$ cat src/rtl/key_matrix_scanner.sv
// Key matrix scanner: column-strobed scan, single-key debounce, event FIFO and bus registers.
// Optional KEY_RELEASE_EN macro adds release events {1'b1, code} ahead of each accepted change.
module key_matrix_scanner #(
  parameter int ROWS       = 4,
  parameter int COLS       = 4,
  parameter int SCAN_DIV   = 50000,
  parameter int DEBOUNCE   = 4,
  parameter int FIFO_DEPTH = 8
) (
  input  logic            clk,
  input  logic            rst_n,
  input  logic            cs,
  input  logic            rd,
  input  logic            wr,
  input  logic [1:0]      addr,
  input  logic [7:0]      wrdat,
  output logic [7:0]      rddat,
  output logic            irq,
  output logic [COLS-1:0] key_col_o,
  input  logic [ROWS-1:0] key_row_i
);
  localparam int CW = (COLS > 1) ? $clog2(COLS) : 1;
  localparam int SW = $clog2(SCAN_DIV);
  localparam int AW = $clog2(FIFO_DEPTH);
  localparam int NW = AW + 1;
  localparam logic [3:0] DB = 4'(DEBOUNCE);

  logic [ROWS-1:0] row_s1_q, row_s2_q;
  logic            run_q;
  logic [SW-1:0]   slot_q, slot_d;
  logic [CW-1:0]   col_q, col_d;
  logic [1:0]      hit_q, hit_d, col_hits, hit_sum;
  logic [6:0]      hit_code_q, hit_code_d, code_now, sum_code;
  logic [2:0]      col_row, hit_tot;
  logic [1:0]      ctrl_q;
  logic            scanning, slot_end, scan_end;

  assign scanning  = ctrl_q[0] & run_q;
  assign slot_end  = scanning && (slot_q == SW'(SCAN_DIV - 1));
  assign scan_end  = slot_end && (col_q == CW'(COLS - 1));
  assign key_col_o = scanning ? ~(COLS'(1) << col_q) : {COLS{1'b1}};

  always_comb begin
    col_hits = 2'd0;
    col_row  = 3'd0;
    for (int r = 0; r < ROWS; r++) begin
      if (!row_s2_q[r]) begin
        if (col_hits != 2'd2) col_hits = col_hits + 2'd1;
        col_row = 3'(r);
      end
    end
    code_now = 7'(int'(col_row) * COLS + int'(col_q));
    hit_tot  = {1'b0, hit_q} + {1'b0, col_hits};
    hit_sum  = (hit_tot >= 3'd2) ? 2'd2 : hit_tot[1:0];
    sum_code = (col_hits == 2'd1) ? code_now : hit_code_q;
  end

  always_comb begin
    slot_d     = slot_q;
    col_d      = col_q;
    hit_d      = hit_q;
    hit_code_d = hit_code_q;
    if (!scanning) begin
      slot_d = '0;
      col_d  = '0;
      hit_d  = 2'd0;
    end else if (slot_end) begin
      slot_d     = '0;
      col_d      = (col_q == CW'(COLS - 1)) ? '0 : col_q + CW'(1);
      hit_d      = scan_end ? 2'd0 : hit_sum;
      hit_code_d = sum_code;
    end else begin
      slot_d = slot_q + SW'(1);
    end
  end

  always_ff @(posedge clk or negedge rst_n) begin
    if (!rst_n) begin
      row_s1_q   <= '1;
      row_s2_q   <= '1;
      run_q      <= 1'b0;
      slot_q     <= '0;
      col_q      <= '0;
      hit_q      <= 2'd0;
      hit_code_q <= 7'd0;
    end else begin
      row_s1_q   <= key_row_i;
      row_s2_q   <= row_s1_q;
      run_q      <= ctrl_q[0];
      slot_q     <= slot_d;
      col_q      <= col_d;
      hit_q      <= hit_d;
      hit_code_q <= hit_code_d;
    end
  end

  // Debounce: a candidate must repeat for DEBOUNCE full scans before it is accepted.
  logic       cand_valid, same;
  logic       prev_valid_q, prev_valid_d, acc_valid_q, acc_valid_d;
  logic [6:0] prev_code_q, prev_code_d, acc_code_q, acc_code_d;
  logic [3:0] stable_q, stable_d;
  logic       push_req;
  logic [7:0] push_data;
`ifdef KEY_RELEASE_EN
  logic       pend_q, pend_d;
  logic [6:0] pend_code_q, pend_code_d;
`endif

  assign cand_valid = (hit_sum == 2'd1);
  assign same = (cand_valid == prev_valid_q) && (!cand_valid || sum_code == prev_code_q);

  always_comb begin
    prev_valid_d = prev_valid_q;
    prev_code_d  = prev_code_q;
    acc_valid_d  = acc_valid_q;
    acc_code_d   = acc_code_q;
    stable_d     = stable_q;
    push_req     = 1'b0;
    push_data    = 8'h00;
`ifdef KEY_RELEASE_EN
    pend_d      = 1'b0;
    pend_code_d = pend_code_q;
    if (pend_q) begin
      push_req  = 1'b1;
      push_data = {1'b0, pend_code_q};
    end
`endif
    if (scan_end) begin
      prev_valid_d = cand_valid;
      prev_code_d  = sum_code;
      if (!same) stable_d = 4'd1;
      else if (stable_q != DB) stable_d = stable_q + 4'd1;
      if (stable_d == DB && (cand_valid != acc_valid_q ||
                             (cand_valid && sum_code != acc_code_q))) begin
        acc_valid_d = cand_valid;
        acc_code_d  = sum_code;
`ifdef KEY_RELEASE_EN
        if (acc_valid_q) begin
          push_req    = 1'b1;
          push_data   = {1'b1, acc_code_q};
          pend_d      = cand_valid;
          pend_code_d = sum_code;
        end else if (cand_valid) begin
          push_req  = 1'b1;
          push_data = {1'b0, sum_code};
        end
`else
        if (cand_valid) begin
          push_req  = 1'b1;
          push_data = {1'b0, sum_code};
        end
`endif
      end
    end
  end

  always_ff @(posedge clk or negedge rst_n) begin
    if (!rst_n) begin
      prev_valid_q <= 1'b0;
      prev_code_q  <= 7'd0;
      acc_valid_q  <= 1'b0;
      acc_code_q   <= 7'd0;
      stable_q     <= 4'd0;
`ifdef KEY_RELEASE_EN
      pend_q       <= 1'b0;
      pend_code_q  <= 7'd0;
`endif
    end else begin
      prev_valid_q <= prev_valid_d;
      prev_code_q  <= prev_code_d;
      acc_valid_q  <= acc_valid_d;
      acc_code_q   <= acc_code_d;
      stable_q     <= stable_d;
`ifdef KEY_RELEASE_EN
      pend_q       <= pend_d;
      pend_code_q  <= pend_code_d;
`endif
    end
  end

  // Bus strobes are edge-qualified so a held strobe acts only once.
  logic          rd_act, wr_act, rd_q, wr_q, rd_fall, wr_rise;
  logic [1:0]    rd_addr_q;
  logic          flush, clr_ovf, push, pop, empty, full, ovf_q, irq_q;
  logic [7:0]    rddat_q, rd_mux, status;
  logic [7:0]    mem_q [FIFO_DEPTH];
  logic [AW-1:0] wp_q, rp_q;
  logic [NW-1:0] cnt_q;
  logic [4:0]    cnt_sat;
  logic          unused_wrdat;

  assign unused_wrdat = ^wrdat[7:2];
  assign rd_act  = cs & rd;
  assign wr_act  = cs & wr;
  assign rd_fall = rd_q & ~rd_act;
  assign wr_rise = wr_act & ~wr_q;
  assign clr_ovf = wr_rise && (addr == 2'd3) && wrdat[0];
  assign flush   = wr_rise && (addr == 2'd3) && wrdat[1];
  assign empty   = (cnt_q == '0);
  assign full    = (cnt_q == NW'(FIFO_DEPTH));
  assign pop     = rd_fall && (rd_addr_q == 2'd0) && !empty && !flush;
  assign push    = push_req && !flush && (!full || pop);
  assign cnt_sat = (int'(cnt_q) > 31) ? 5'd31 : 5'(cnt_q);
  assign status  = {ovf_q, full, empty, cnt_sat};

  always_comb begin
    case (addr)
      2'd0:    rd_mux = empty ? 8'hFF : mem_q[rp_q];
      2'd1:    rd_mux = status;
      2'd2:    rd_mux = {6'd0, ctrl_q};
      default: rd_mux = 8'h00;
    endcase
  end

  always_ff @(posedge clk) begin
    if (push) mem_q[wp_q] <= push_data;
  end

  always_ff @(posedge clk or negedge rst_n) begin
    if (!rst_n) begin
      wp_q      <= '0;
      rp_q      <= '0;
      cnt_q     <= '0;
      ovf_q     <= 1'b0;
      ctrl_q    <= 2'b11;
      rd_q      <= 1'b0;
      wr_q      <= 1'b0;
      rd_addr_q <= 2'd0;
      rddat_q   <= 8'h00;
      irq_q     <= 1'b0;
    end else begin
      if (flush) begin
        wp_q  <= '0;
        rp_q  <= '0;
        cnt_q <= '0;
      end else begin
        if (push) wp_q <= wp_q + AW'(1);
        if (pop)  rp_q <= rp_q + AW'(1);
        cnt_q <= cnt_q + NW'(push) - NW'(pop);
      end
      if (clr_ovf) ovf_q <= 1'b0;
      if (push_req && !flush && !push) ovf_q <= 1'b1;
      if (wr_rise && addr == 2'd2) ctrl_q <= wrdat[1:0];
      rd_q      <= rd_act;
      wr_q      <= wr_act;
      if (rd_act) rd_addr_q <= addr;
      rddat_q   <= rd_act ? rd_mux : 8'h00;
      irq_q     <= ctrl_q[1] & (~empty | ovf_q);
    end
  end

  assign rddat = rddat_q;
  assign irq   = irq_q;

endmodule

$ cat config.mk
export PLATFORM = asap7
export DESIGN_NAME = key_matrix_scanner
export DESIGN_NICKNAME = d
export VERILOG_FILES = /design/src/rtl/key_matrix_scanner.sv
export SDC_FILE = /design/constraint.sdc
export NUM_CORES = 1
export LEC_CHECK = 0
export BUFFER_PORTS_ARGS = -buffer_cell BUFx2_ASAP7_75t_R
export CAP_MARGIN = 10
export CORE_MARGIN = 1
export CORE_UTILIZATION = 50
export CORNER = BC
export CTS_CLUSTER_DIAMETER = 30
export DETAILED_ROUTE_END_ITERATION = 12
export GPL_TIMING_DRIVEN = 0
export PLACE_DENSITY = 0.67
export SLEW_MARGIN = 20
export SYNTH_ARGS = -nofsm -noshare
export SYNTH_HDL_FRONTEND = slang
export SYNTH_SLANG_ARGS = --single-unit
export TNS_END_PERCENT = 100
$ cat constraint.sdc
# times in ps, capacitances in fF
create_clock -name clk -period 412 [get_ports clk]
set_clock_uncertainty 10 [all_clocks]
set_input_delay 20.6 -clock clk [delete_from_list [all_inputs] [get_ports clk]]
set_output_delay 20.6 -clock clk [all_outputs]
set_load 2 [all_outputs]
==> results of run 1 <==
==> metrics by stage <==
step                      instances   util  hold WS (ps)
after floorplan                 875      -         -15.2
after global placement         1008  0.549          11.8
after detailed placement       1010  0.552          11.7
after CTS                      1091  0.598        0.0409
after global routing           1092  0.599          1.18
final                          1092  0.599          2.56
==> cell usage after synthesis (all sizes together), types with 2 or more instances <==
master     number
BUF            40
NOR2           72
OR2            14
INV            86
OA21           26
AND5           10
AO32            4
NOR3            3
DFFHQN         56
AO21           82
NAND3           2
AND3           36
AO221           3
AOI22           2
XNOR2          20
AOI21          12
OR5             6
AOI221          2
XOR2            9
OA211          34
AOI211          6
OR4            13
DFFASRHQN      82
NAND2          63
OAI21          15
AND4           14
OR3            49
AND2           26
==> where the power goes <==
group	switching [mW]	internal [mW]	total, mW
logic	0.209	0.197	0.406
registers	0.0198	0.431	0.451
clock network	0.229	0.392	0.621
total	0.458	1.02	1.48
==> layer usage <==
layer,vias to the layer above,part of all wire,GRT usage
M4,51,0.071,0.0209
M3,403,0.52,0.202
M6,0,0,0
M7,-,0,0
M2,4291,0.38,0.210
M1,2988,-,-
M5,2,0.026,0.0275
==> area by class of cell <==
cell class / count / area share
inverters: 86 / 0.0292
plain buffers: 40 / 0.0287
multi-input cells: 529 / 0.424
clock buffers: 23 / 0.0421
well taps: 108 / 0.0245
tie cells: 82 / 0.0279
clock inverters: 9 / 0.00827
repair buffers: 77 / 0.0475
flip-flops and latches: 138 / 0.368
==> state kept, by name, indices dropped and copies added, names as in the netlist <==
signal / cells
wp_q: 3
prev_valid_q: 1
prev_code_q: 7
row_s2_q: 4
rddat: 8
row_s1_q: 4
rd_q: 1
hit_q: 2
rd_addr_q: 2
col_q: 2
ctrl_q: 2
ovf_q: 1
rp_q: 3
acc_valid_q: 1
acc_code_q: 7
mem_q: 56
hit_code_q: 7
stable_q: 4
cnt_q: 4
slot_q: 16
irq: 1
run_q: 1
wr_q: 1
==> worst max-delay path: stages, from the launching register on <==
cell and delay [ps]:
DFFASRHQNx1 48, BUFx6f 21, OR3x2 30, OR4x1 29
OA211x2 28, BUFx6f 17, AO21x1 17, OR4x1 36
OR3x1 27, OR5x1 33, BUFx3 19, OR5x1 36
OAI21x1 7
==> cell families after synthesis <==
logic type / synth area share
AO/OA/AOI/OAI: 0.189
XOR/XNOR: 0.0425
adder cells (fa/ha/maj): 0.00120
buffers and inverters: 0.0681
flip-flops: 0.433
other: 0.000400
AND/OR/NAND/NOR: 0.265
==> worst paths after layout <==
check | from | end | depth (start not counted)
max in group asynchronous | rst_n | row_s1_q[2] | 6
setup / recovery | row_s2_q[1] | mem_q[7][4] | 12
setup reg to reg | row_s2_q[1] | mem_q[7][4] | 12
hold reg to reg | row_s1_q[1] | row_s2_q[1] | 1
min in group asynchronous | rst_n | slot_q[13] | 5
hold / removal | rd | rd_q | 6
==> results.cfg, run 1 <==
[route]
wl_per_cell_um = 2.00
vias = 7735
routed_wirelength_mm = 2.18
viasPerCell = 7.08
wl_m3_mm = 1.14
drc = 0
drt_first_pass_iters = 4
wl_m2_um = 826
wl_m4_um = 155
ant_nets = 0
first_iter_violations = 194

[placement]
dp_hpwl_mm = 1.59
placed_cell_area_um2 = 119
pre_cts_ws_ps = 41.3
globalplace.congestion = 0.628
port_buffers = 25

[sta]
setup_viol = 0
min_period_ps = 375
worstMarginPinSlew_ps = 86.6
setup-tns-final_ps = 0
max_slew_margin = 0.729
grt_setup_unrepaired = false
hold_viol_final = 0
drv_slew = 0
fmax_mhz = 2660
layout_setup_ws_ps = 36.7
post-route-period-util = 0.911

[clock_network]
cts_setup_buffers = 0
cts_max_level = 4
numCtsBuffers = 17
clock_sinks = 138
clk_latency_ps = 63
cts_tree = built
clk_pin_slew_ps = 15
post_cts_resized = 0
clockRootBuffer = BUFx4
clock_path_buffers = 2
holdBufCountCts = 49

[pwr]
p_leak_nw = 73.9
total_power_mw = 1.48
powerDensity_mw_per_mm2 = 11500
ir_drop_mv = 4.58

[floorplan]
coreArea_um2 = 215
die_h_um = 16.8
die-area_um2 = 282
num_rows = 54
die_w_um = 16.8
start_util = 0.509
io_pins = 32

[finish]
stdcell_area_um2 = 129
multi_input_area_um2 = 54.5
n_fill_cell = 1089
layout-drive-gt1-share = 0.309
mostFrequentLayoutCell = BUFx2
final_cell_mix = BUFx2 (101), INVx1 (86), DFFASRHQNx1 (82), TIEHIx1 (82), NOR2x1 (71)
area_growth_pct = 17.6
finalNetCount = 990
seq_area_um2 = 47.4
antenna_cells = 0

[logic_synthesis]
netlist.top_cell.by_area = DFFASRHQNx1
synth_cell_type_count = 43
synthCells = 794
synth_ff_type = DFFASRHQNx1
synth_area_leaders = DFFASRHQNx1 (28%), DFFHQNx1 (15%), NOR2x1 (5.7%)
avgSynthCellArea_um2 = 0.138
syn_area_um2 = 109
yosysSeqAreaShare = 0.433
async_flop_share = 0.594
ys_ff_latch = 138
yosys.area.top_type_share = 0.284
yosys_warnings = 1

[setup_path]
cp.arrival_ps = 416
critPathKind = reg -> reg
path_max_fanout = 10
end_kind = register
startpoint_type = register
r2r_slack_ps = 37
critical_path_required_ps = 453

[global_route]
grt_max_degree = 34
grt_use_total = 0.0947
overflow = 0
grt_pass1_vias = 7128
grt_pass1_wl_mm = 3.47

[hold_path]
hold_class = in -> reg

[outcome]
status = finished, final reports clean

[run]
cap_violations = 0
Note: power is estimated with default switching activity, not from simulation.
==> run 2: changes to the inputs <==
Clock period 412 ps to 380 ps, I/O delays scaled along.
==> run 2 against run 1 <==
Final cell count up 0.46%; sequential cell count unchanged; sequential power up 8.4%; critical path type unchanged; largest cell class unchanged; largest power group unchanged.
==> results.cfg, run 2 (same netlist as run 1, synthesis figures left out) <==
[outcome]
status = finished, final reports clean

[setup_path]
critPathKind = reg -> reg
path_max_fanout = 10
end_kind = register
critical_path_required_ps = 421
startpoint_type = register
cp.arrival_ps = 415

[route]
ant_nets = 0
drt_first_pass_iters = 4
viasPerCell = 7.11
vias = 7797
drc = 0
wl_per_cell_um = 1.99
wl_m2_um = 825
wl_m3_mm = 1.14
first_iter_violations = 186
wl_m4_um = 162
routed_wirelength_mm = 2.19

[global_route]
grt_pass1_vias = 7157
grt_pass1_wl_mm = 3.48
grt_use_total = 0.0950
grt_max_degree = 34
overflow = 0

[placement]
dp.cells = 1010
placed_cell_area_um2 = 119
dp_hpwl_mm = 1.59
pre_cts_ws_ps = 9.30
globalplace.congestion = 0.628
port_buffers = 25

[floorplan]
start_util = 0.509
die_h_um = 16.8
die_w_um = 16.8
io_pins = 32
die-area_um2 = 282
num_rows = 54
coreArea_um2 = 215

[hold_path]
hold_class = in -> async

[sta]
post-route-period-util = 0.985
hold_viol_final = 0
worstMarginPinSlew_ps = 86.3
drv_slew = 0
layout_setup_ws_ps = 5.88
max_slew_margin = 0.730
grt_setup_unrepaired = false
setup_viol = 0
hold_ws_ps = 1.68
fmax_mhz = 2670
min_period_ps = 374
setup-tns-final_ps = 0

[pwr]
ir_drop_mv = 4.97
p_leak_nw = 74.3
powerDensity_mw_per_mm2 = 12400
total_power_mw = 1.60

[run]
cap_violations = 0

[clock_network]
clk_latency_ps = 63
cts_tree = built
post_cts_resized = 0
clock_sinks = 138
clock_path_buffers = 2
clockRootBuffer = BUFx4
numCtsBuffers = 17
clk_pin_slew_ps = 13
cts_max_level = 4

[finish]
finalNonFillerCells = 1097
regMostFlops = mem_q
stdcell_area_um2 = 129
final_core_util = 0.601
antenna_cells = 0
mostFrequentLayoutCell = BUFx2
n_fill_cell = 1088
area_growth_pct = 18.0
final_cell_mix = BUFx2 (104), INVx1 (86), DFFASRHQNx1 (82), TIEHIx1 (82), NOR2x1 (71)
finalNetCount = 995
largest_reg_flops = 56
layout-drive-gt1-share = 0.312
==> run 2: layout make-up <==
| cell class | count | area (um2) | share of cell area |
|---|---|---|---|
| Inverter | 86 | 3.76 | 0.0291 |
| Clock inverter | 9 | 1.06 | 0.00824 |
| Buffer | 40 | 3.69 | 0.0286 |
| Timing Repair Buffer | 82 | 6.56 | 0.0508 |
| Tie cell | 82 | 3.59 | 0.0278 |
| Sequential cell | 138 | 47.4 | 0.367 |
| Tap cell | 108 | 3.15 | 0.0244 |
| Multi-Input combinational cell | 529 | 54.5 | 0.422 |
| Clock buffer | 23 | 5.42 | 0.0420 |
==> run 2: critical path: stages, from the launching register on <==
cell and delay, ps:
DFFASRHQNx1 48, BUFx6f 21, OR3x2 30, OR4x1 29, OA211x2 28, BUFx6f 17, AO21x1 17, OR4x1 36
OR3x1 27, OR5x1 33, BUFx3 19, OR5x1 36, OAI21x1 7
==> run 2: what timing repair did <==
| action | CTS | global route |
|---|---|---|
| hold buffers | 52 | 1 |
| setup buffers | 0 | 2 |
| setup endpoints to repair | 0 | 16 |
| hold endpoints to repair | 55 | 1 |
==> run 2: worst paths after layout <==
kind / slack [ps] / depth (start not counted) / startpoint / end
hold / removal: 2 / 5 / rst_n / slot_q[13]
setup / recovery: 6 / 12 / row_s2_q[1] / mem_q[7][4]
max in group asynchronous: 315 / 6 / rst_n / row_s1_q[2]
hold reg to reg: 20 / 1 / row_s1_q[1] / row_s2_q[1]
setup reg to reg: 6 / 12 / row_s2_q[1] / mem_q[7][4]
min in group clk: 5 / 6 / key_row_i[1] / row_s1_q[1]
==> run 2: per-layer routing <==
layer,global-route usage,part of all wire,vias to the layer above
M5,0.0272,0.025,2
M3,0.203,0.52,395
M2,0.210,0.38,4353
M7,0,0,-
M6,0,0,0
M4,0.0209,0.074,49
M1,-,-,2998
==> run 2: report_power, final <==
| part | internal (mW) | switching [mW] |
|---|---|---|
| Combinational | 0.215 | 0.227 |
| Sequential | 0.467 | 0.0216 |
| Clock | 0.425 | 0.248 |
| Total | 1.11 | 0.497 |
==> run 3: changes to the inputs <==
Clock period 380 ps to 400 ps, I/O delays scaled along.
==> run 3 against run 2 <==
Fmax shrank 0.22%; sequential share of layout area grew 0.087 points; clock power shrank 5.0%; power shrank 5.0%; critical endpoint is now mem_q[2][6]; die area is the same; critical path type unchanged; largest power group unchanged; first-iteration DRC count grew 2.7%; design area shrank 0.24%; routed wire length shrank 0.23%; setup slack gained 19 ps.
==> results.cfg, run 3 (same netlist as run 1, synthesis figures left out) <==
[floorplan]
coreArea_um2 = 215
io_pins = 32
die-area_um2 = 282
num_rows = 54
die_h_um = 16.8
die_w_um = 16.8
start_util = 0.509

[clock_network]
clockRootBuffer = BUFx4
post_cts_resized = 0
clk_pin_slew_ps = 14
numCtsBuffers = 17
cts_tree = built
clock_sinks = 138
cts_max_level = 4
clk_latency_ps = 63
clock_path_buffers = 2

[finish]
mostFrequentLayoutCell = BUFx2
layout-drive-gt1-share = 0.310
stdcell_area_um2 = 129
finalNetCount = 992
antenna_cells = 0
regMostFlops = mem_q
final_cell_mix = BUFx2 (103), INVx1 (86), DFFASRHQNx1 (82), TIEHIx1 (82), NOR2x1 (71)
largest_reg_flops = 56
area_growth_pct = 17.8

[placement]
globalplace.congestion = 0.628
dp_hpwl_mm = 1.59
placed_cell_area_um2 = 119
pre_cts_ws_ps = 29.3
port_buffers = 25

[route]
ant_nets = 0
first_iter_violations = 191
drt_first_pass_iters = 4
viasPerCell = 7.04
routed_wirelength_mm = 2.18
vias = 7700
drc = 0
wl_per_cell_um = 1.99

[global_route]
grt_pass1_vias = 7157
grt_max_degree = 34
grt_use_total = 0.0950
overflow = 0
grt_pass1_wl_mm = 3.48

[sta]
min_period_ps = 375
setup_viol = 0
setup-tns-final_ps = 0
drv_slew = 0
layout_setup_ws_ps = 25.0
hold_viol_final = 0
worstMarginPinSlew_ps = 86.1
grt_setup_unrepaired = false
post-route-period-util = 0.937
fmax_mhz = 2670
max_slew_margin = 0.731

[pwr]
comb_power_share = 0.276
ir_drop_mv = 4.73
powerDensity_mw_per_mm2 = 11800
switching_share = 0.310
p_leak_nw = 74.0
p_switching_uw = 472
power.internal_mw = 1.05
power.share.clock = 0.420
seqPwrFrac = 0.305
total_power_mw = 1.52

[setup_path]
cp_cell_sequence = BUFx6f -> XOR2x2 -> AOI221x1 -> XNOR2x2 -> OR2x2 -> OR5x1 -> OA211x2 -> BUFx2 -> BUFx3 -> AND3x1 -> AO21x2
critPathKind = reg -> reg
cp.arrival_ps = 422
path_max_fanout = 10
cp_slowest_cell = AOI221x1
end_kind = register
startpoint_type = register
critical_path_required_ps = 447
slowest_delay_ps = 45

[outcome]
status = finished, final reports clean

[run]
cap_violations = 0

[hold_path]
hold_class = in -> reg
run 3: final timing paths:
| kind | startpoint | endpoint | slack, ps | cells past startpoint |
|---|---|---|---|---|
| hold reg to reg | row_s1_q[1] | row_s2_q[1] | 20 | 1 |
| hold / removal | rd | rd_q | 2 | 6 |
| max in group asynchronous | rst_n | ctrl_q[1] | 336 | 6 |
| min in group asynchronous | rst_n | slot_q[13] | 2 | 5 |
| setup reg to reg | row_s2_q[0] | mem_q[2][6] | 25 | 11 |
| setup / recovery | row_s2_q[0] | mem_q[2][6] | 25 | 11 |
run 3: routing by layer:
metal	part of all wire	GRT usage	wire length [um]
M2	0.38	0.210	819
M3	0.52	0.203	1140
M4	0.075	0.0209	164
M5	0.026	0.0272	57
M6	0	0	0
M7	0	0	0
run 3: through the flow:
stage	hold WS, ps	utilization	instances
after global placement	11.2	0.549	1008
after global routing	0.908	0.600	1094
final	2.39	0.600	1094
after CTS	1.03	0.600	1094
after floorplan	-15.8	-	875
after detailed placement	11.1	0.552	1010
run 3: timing repair:
item	in CTS	in global routing
endpoints found under the hold margin	54	0
setup buffers	0	0
hold buffers	52	0
run 3: area by class of cell:
class,instances,area [um2]
Buffer,40,3.69
Clock buffer,23,5.42
Clock inverter,9,1.06
Fill cell,1087,86.1
Inverter,86,3.76
Multi-Input combinational cell,529,54.5
Sequential cell,138,47.4
Tap cell,108,3.15
Tie cell,82,3.59
Timing Repair Buffer,79,6.25
run 3: power groups by stage:
stage | registers (mW) | clock network (mW) | logic, mW
floorplan | 0.473 | 0 | 0.341
global placement | 0.476 | 0 | 0.397
detailed placement | 0.476 | 0 | 0.403
CTS | 0.464 | 0.645 | 0.418
global route | 0.465 | 0.661 | 0.435
finish | 0.464 | 0.640 | 0.420
run 3: worst max-delay path, delay by kind of cell (launching register included):
kind / cells / cell delay, ps
compound gates: 3 / 95
xor+xnor: 2 / 68
simple gates: 3 / 73
flops: 1 / 42
buf+inv: 3 / 70
